`config.mk`:
```
export PLATFORM = asap7
export DESIGN_NAME = fifo_wr_arbiter
export DESIGN_NICKNAME = d
export VERILOG_FILES = /design/src/rtl/fifo_wr_arbiter.sv
export SDC_FILE = /design/constraint.sdc
export NUM_CORES = 1
export LEC_CHECK = 0
export BUFFER_PORTS_ARGS = -buffer_cell BUFx3_ASAP7_75t_R
export CAP_MARGIN = 20
export CORE_ASPECT_RATIO = 2
export CORE_MARGIN = 1
export CORE_UTILIZATION = 47
export CORNER = WC
export DETAILED_ROUTE_END_ITERATION = 16
export PLACE_DENSITY = 0.85
export SKIP_LAST_GASP = 1
export SYNTH_ARGS = -nofsm -noshare
export SYNTH_HDL_FRONTEND = slang
export SYNTH_SLANG_ARGS = --single-unit
```
`constraint.sdc`:
```
# times in ps, capacitances in fF
create_clock -name clk -period 880 [get_ports clk]
set_clock_uncertainty 20 [all_clocks]
set_input_delay 176 -clock clk [delete_from_list [all_inputs] [get_ports clk]]
set_output_delay 176 -clock clk [all_outputs]
set_load 1 [all_outputs]
```
`src/rtl/fifo_wr_arbiter.sv`:
```
// Packet-level round-robin arbiter sharing one FIFO write port among NUM_REQ producers.
// A grant lasts until the packet ends, the burst cap is reached, or the owner drops req.
module fifo_wr_arbiter #(
   parameter int unsigned DATA_W    = 32,
   parameter int unsigned NUM_REQ   = 4,
   parameter int unsigned IDX_W     = 2,
   parameter int unsigned BURST_MAX = 4
) (
   input  logic                      clk,
   input  logic                      rst,
   input  logic [NUM_REQ-1:0]        req,
   input  logic [NUM_REQ*DATA_W-1:0] req_data,
   input  logic [NUM_REQ-1:0]        req_last,
   output logic [NUM_REQ-1:0]        gnt,
   output logic [NUM_REQ-1:0]        accept,
   output logic                      fifo_wr,
   output logic [DATA_W-1:0]         fifo_data,
   input  logic                      stack_full,
   output logic [IDX_W-1:0]          owner,
   output logic                      busy
);

   localparam logic [3:0] BurstLast = 4'(BURST_MAX - 1);

   typedef enum logic [0:0] {StIdle, StXfer} state_e;

   state_e           state_q;
   logic [3:0]       cnt_q;
   logic [IDX_W-1:0] last_owner_q;

   logic             pick_valid;
   logic [IDX_W-1:0] pick_idx;
   logic [IDX_W-1:0] cand_idx;
   logic [31:0]      cand;
   logic             release_now;

   // Circular search starting one past the previous owner.
   always_comb begin
      pick_valid = 1'b0;
      pick_idx   = '0;
      cand       = '0;
      cand_idx   = '0;
      for (int unsigned k = 1; k <= NUM_REQ; k++) begin
         cand     = (32'(last_owner_q) + k) % NUM_REQ;
         cand_idx = IDX_W'(cand);
         if (!pick_valid && req[cand_idx]) begin
            pick_valid = 1'b1;
            pick_idx   = cand_idx;
         end
      end
   end

   // Write strobe depends only on registered state and control inputs, never on data.
   always_comb begin
      accept = '0;
      if (state_q == StXfer && gnt[owner] && req[owner] && !stack_full) begin
         accept[owner] = 1'b1;
      end
   end

   assign fifo_wr   = |accept;
   assign fifo_data = req_data[32'(owner) * DATA_W +: DATA_W];

   assign release_now = !req[owner] ||
                        (fifo_wr && (req_last[owner] || cnt_q == BurstLast));

   always_ff @(posedge clk or negedge rst) begin
      if (!rst) begin
         state_q      <= StIdle;
         gnt          <= '0;
         owner        <= '0;
         busy         <= 1'b0;
         cnt_q        <= '0;
         last_owner_q <= IDX_W'(NUM_REQ - 1);
      end else begin
         unique case (state_q)
            StIdle: begin
               if (pick_valid) begin
                  gnt     <= NUM_REQ'(1) << pick_idx;
                  owner   <= pick_idx;
                  busy    <= 1'b1;
                  cnt_q   <= '0;
                  state_q <= StXfer;
               end
            end
            StXfer: begin
               if (release_now) begin
                  last_owner_q <= owner;
                  gnt          <= '0;
                  busy         <= 1'b0;
                  cnt_q        <= '0;
                  state_q      <= StIdle;
               end else if (fifo_wr) begin
                  cnt_q <= cnt_q + 4'd1;
               end
            end
            default: state_q <= StIdle;
         endcase
      end
   end

endmodule
```
==> run metrics <==
post-DP HPWL=928 µm; M2 wire length=308 µm; die height=13.8 µm; placed cell area=50.2 µm²; CP Data Required Time=684 ps; fin crit share=83.2%; Slew headroom=26.0%; MaxCap Viol Count=0; starting density of the core=48.3%; area leader, netlist=AO21x1; H-tree depth=1; syn_area_per_cell=0.101 µm²; Power Dens Cells=5230 nW/µm²; first-pass GRT wire length=1640 µm; Post-Route WL=1110 µm; M3 WL=505 µm; die width=7.92 µm; Layout Area Growth over Synthesis=53.6%; top cells by count, synth=75 x AO21x1, 65 x AND2x2, 38 x OA21x2; Worst Tran Pin Value=237 ps; DR WL/cell=1.89 µm; Yosys reg bits=14; class of the tightest hold or removal check=register to register; Fmax=1370 MHz; Post-Place Cells=585; clk root buf=BUFx4; WL M4=224 µm; Peak VDD IR=0.00410 V; Worst Setup Start Kind=register; Synth Flop Type=DFFASRHQNx1; WS Path Type=register to primary output; share of layout cells above drive strength 1=67.4%; core box area=68.3 µm²; worst skew pair latency=71 ps; post-route non-filler standard cell count=589; # resized after CTS=0; crit path capture type=primary output; status=complete, no violations; Placement Setup Slack=227 ps; clock period minus worst slack=732 ps; mapped cell area=33.0 µm²; Pleak=620 nW; vias in the first global route=3381; final antenna-violating net count=0; # diodes=0; setup TNS=0 ps; Max Root-Sink Buffers=2; CTS sink count=14; first drt pass iteration count=2; final worst slack=148 ps; CP Max Fanout=22; CTS tree=built; Post-CTS Hold Fix Bufs=0; Final Cell Area=50.7 µm²; Layout Nets=643; RSZ-0062 raised after global routing=no; GPL Wtd Cong=0.568; top cell type's share of synthesized area=19.9%; largest cells by area after synthesis=AO21x1 20%, AND2x2 17%, DFFASRHQNx1 16%; clock slew seen by the registers of the worst setup and hold paths=26 ps; drt first-iter violations=65; max-slew violations=0; placement row count=43; peak per-stage delay on the critical path=109 ps; Worst EP arrival=536 ps; Die Area=110 µm²; most common cell in the synthesized netlist=AO21x1; post-CTS setup buffers=0; Port-buffer cells=182; CP max-delay cell=DFFASRHQNx1; # DRC=0; Vias=3663; pin count of the biggest net entering global routing=70; Top delay family on crit path=simple AND/OR/NAND/NOR gates; Setup Viol. Count Final=0; cell count after synthesis=326; Vias/cell=6.22; worst path bufs/invs=2; sequential-to-total area share from yosys stat=16.1%; asr flop ratio synth=100%; GRT Util Overall=11.8%; synth unique cells=22; Syn. warnings=1; CTS buffer count=3; I/O pin count=183; Remaining Overflow, GRT=0; CP cell instances=BUFx2 -> NAND2x1 -> OA211x2 -> NOR3x1 -> AND2x2 -> AND3x1 -> BUFx3; final hold viol count=0
-- layout by cell type, fill, tap and decap left out, types with 7 or more instances in the layout --
master and instances:
BUFx3 182, AND2x2 65, AO21x1 75, DFFASRHQNx1 14, NAND2x1 7, INVx1 16, OA211x2 7, OR2x2 35
TIEHIx1 14, AND3x1 8, OA21x2 38, NOR2x1 7
-- where the power goes --
| part | internal, mW | switching (mW) | leakage (nW) | total (mW) |
|---|---|---|---|---|
| logic | 0.135 | 0.0910 | 582 | 0.226 |
| clock network | 0.00776 | 0.00457 | 8.25 | 0.0123 |
| registers | 0.0199 | 0.00652 | 30.5 | 0.0265 |
-- sequential cells by signal, indices dropped and copies added, names as in the netlist --
register and cells:
owner 2, state_q 1, gnt 4, busy 1, cnt_q 4, last_owner_q 2
-- stage by stage --
| stage | utilization (%) | hold WS [ps] | power, mW |
|---|---|---|---|
| floorplan | - | 61.7 | 0.196 |
| global placement | 73.5 | 64.7 | 0.251 |
| detailed placement | 73.5 | 65.3 | 0.253 |
| CTS | 74.2 | 65.2 | 0.266 |
| global route | 74.2 | 66.3 | 0.276 |
| finish | 74.2 | 64.3 | 0.265 |
-- layer usage --
layer  up-vias  global-route usage (%)
M1        1449                       -
M4          91                    5.42
M7           -                       0
M2        1812                    23.0
M3         309                    24.2
M5           2                    4.89
M6           0                       0
-- kinds of logic after synthesis --
logic type	count (synthesis)	share of synthesized area, %
other	1	0.133
flip-flops	14	16.1
AO/OA/AOI/OAI	136	39.9
buffers and inverters	45	9.06
AND/OR/NAND/NOR	130	34.8
-- layout make-up --
| class | count | area, µm² |
|---|---|---|
| flip-flops and latches | 14 | 5.31 |
| fillers | 402 | 17.7 |
| inverters | 18 | 0.831 |
| tie cells | 14 | 0.612 |
| multi-input cells | 266 | 24.7 |
| clock buffers | 4 | 0.481 |
| repair buffers | 187 | 16.3 |
| well taps | 86 | 2.51 |
-- path summary, 6_finish.rpt --
path                            startpoint               to  slack [ps]  cells after the start
worst min register to register        busy             busy          64                      1
worst min-delay path                  busy             busy          64                      1
worst max register to register    owner[0]           gnt[1]         310                      7
worst max-delay path              owner[1]        accept[0]         148                      7
max in group asynchronous              rst  last_owner_q[0]         716                      1
min in group asynchronous              rst             busy          81                      1
No activity file was read; power rests on OpenSTA's default activity.
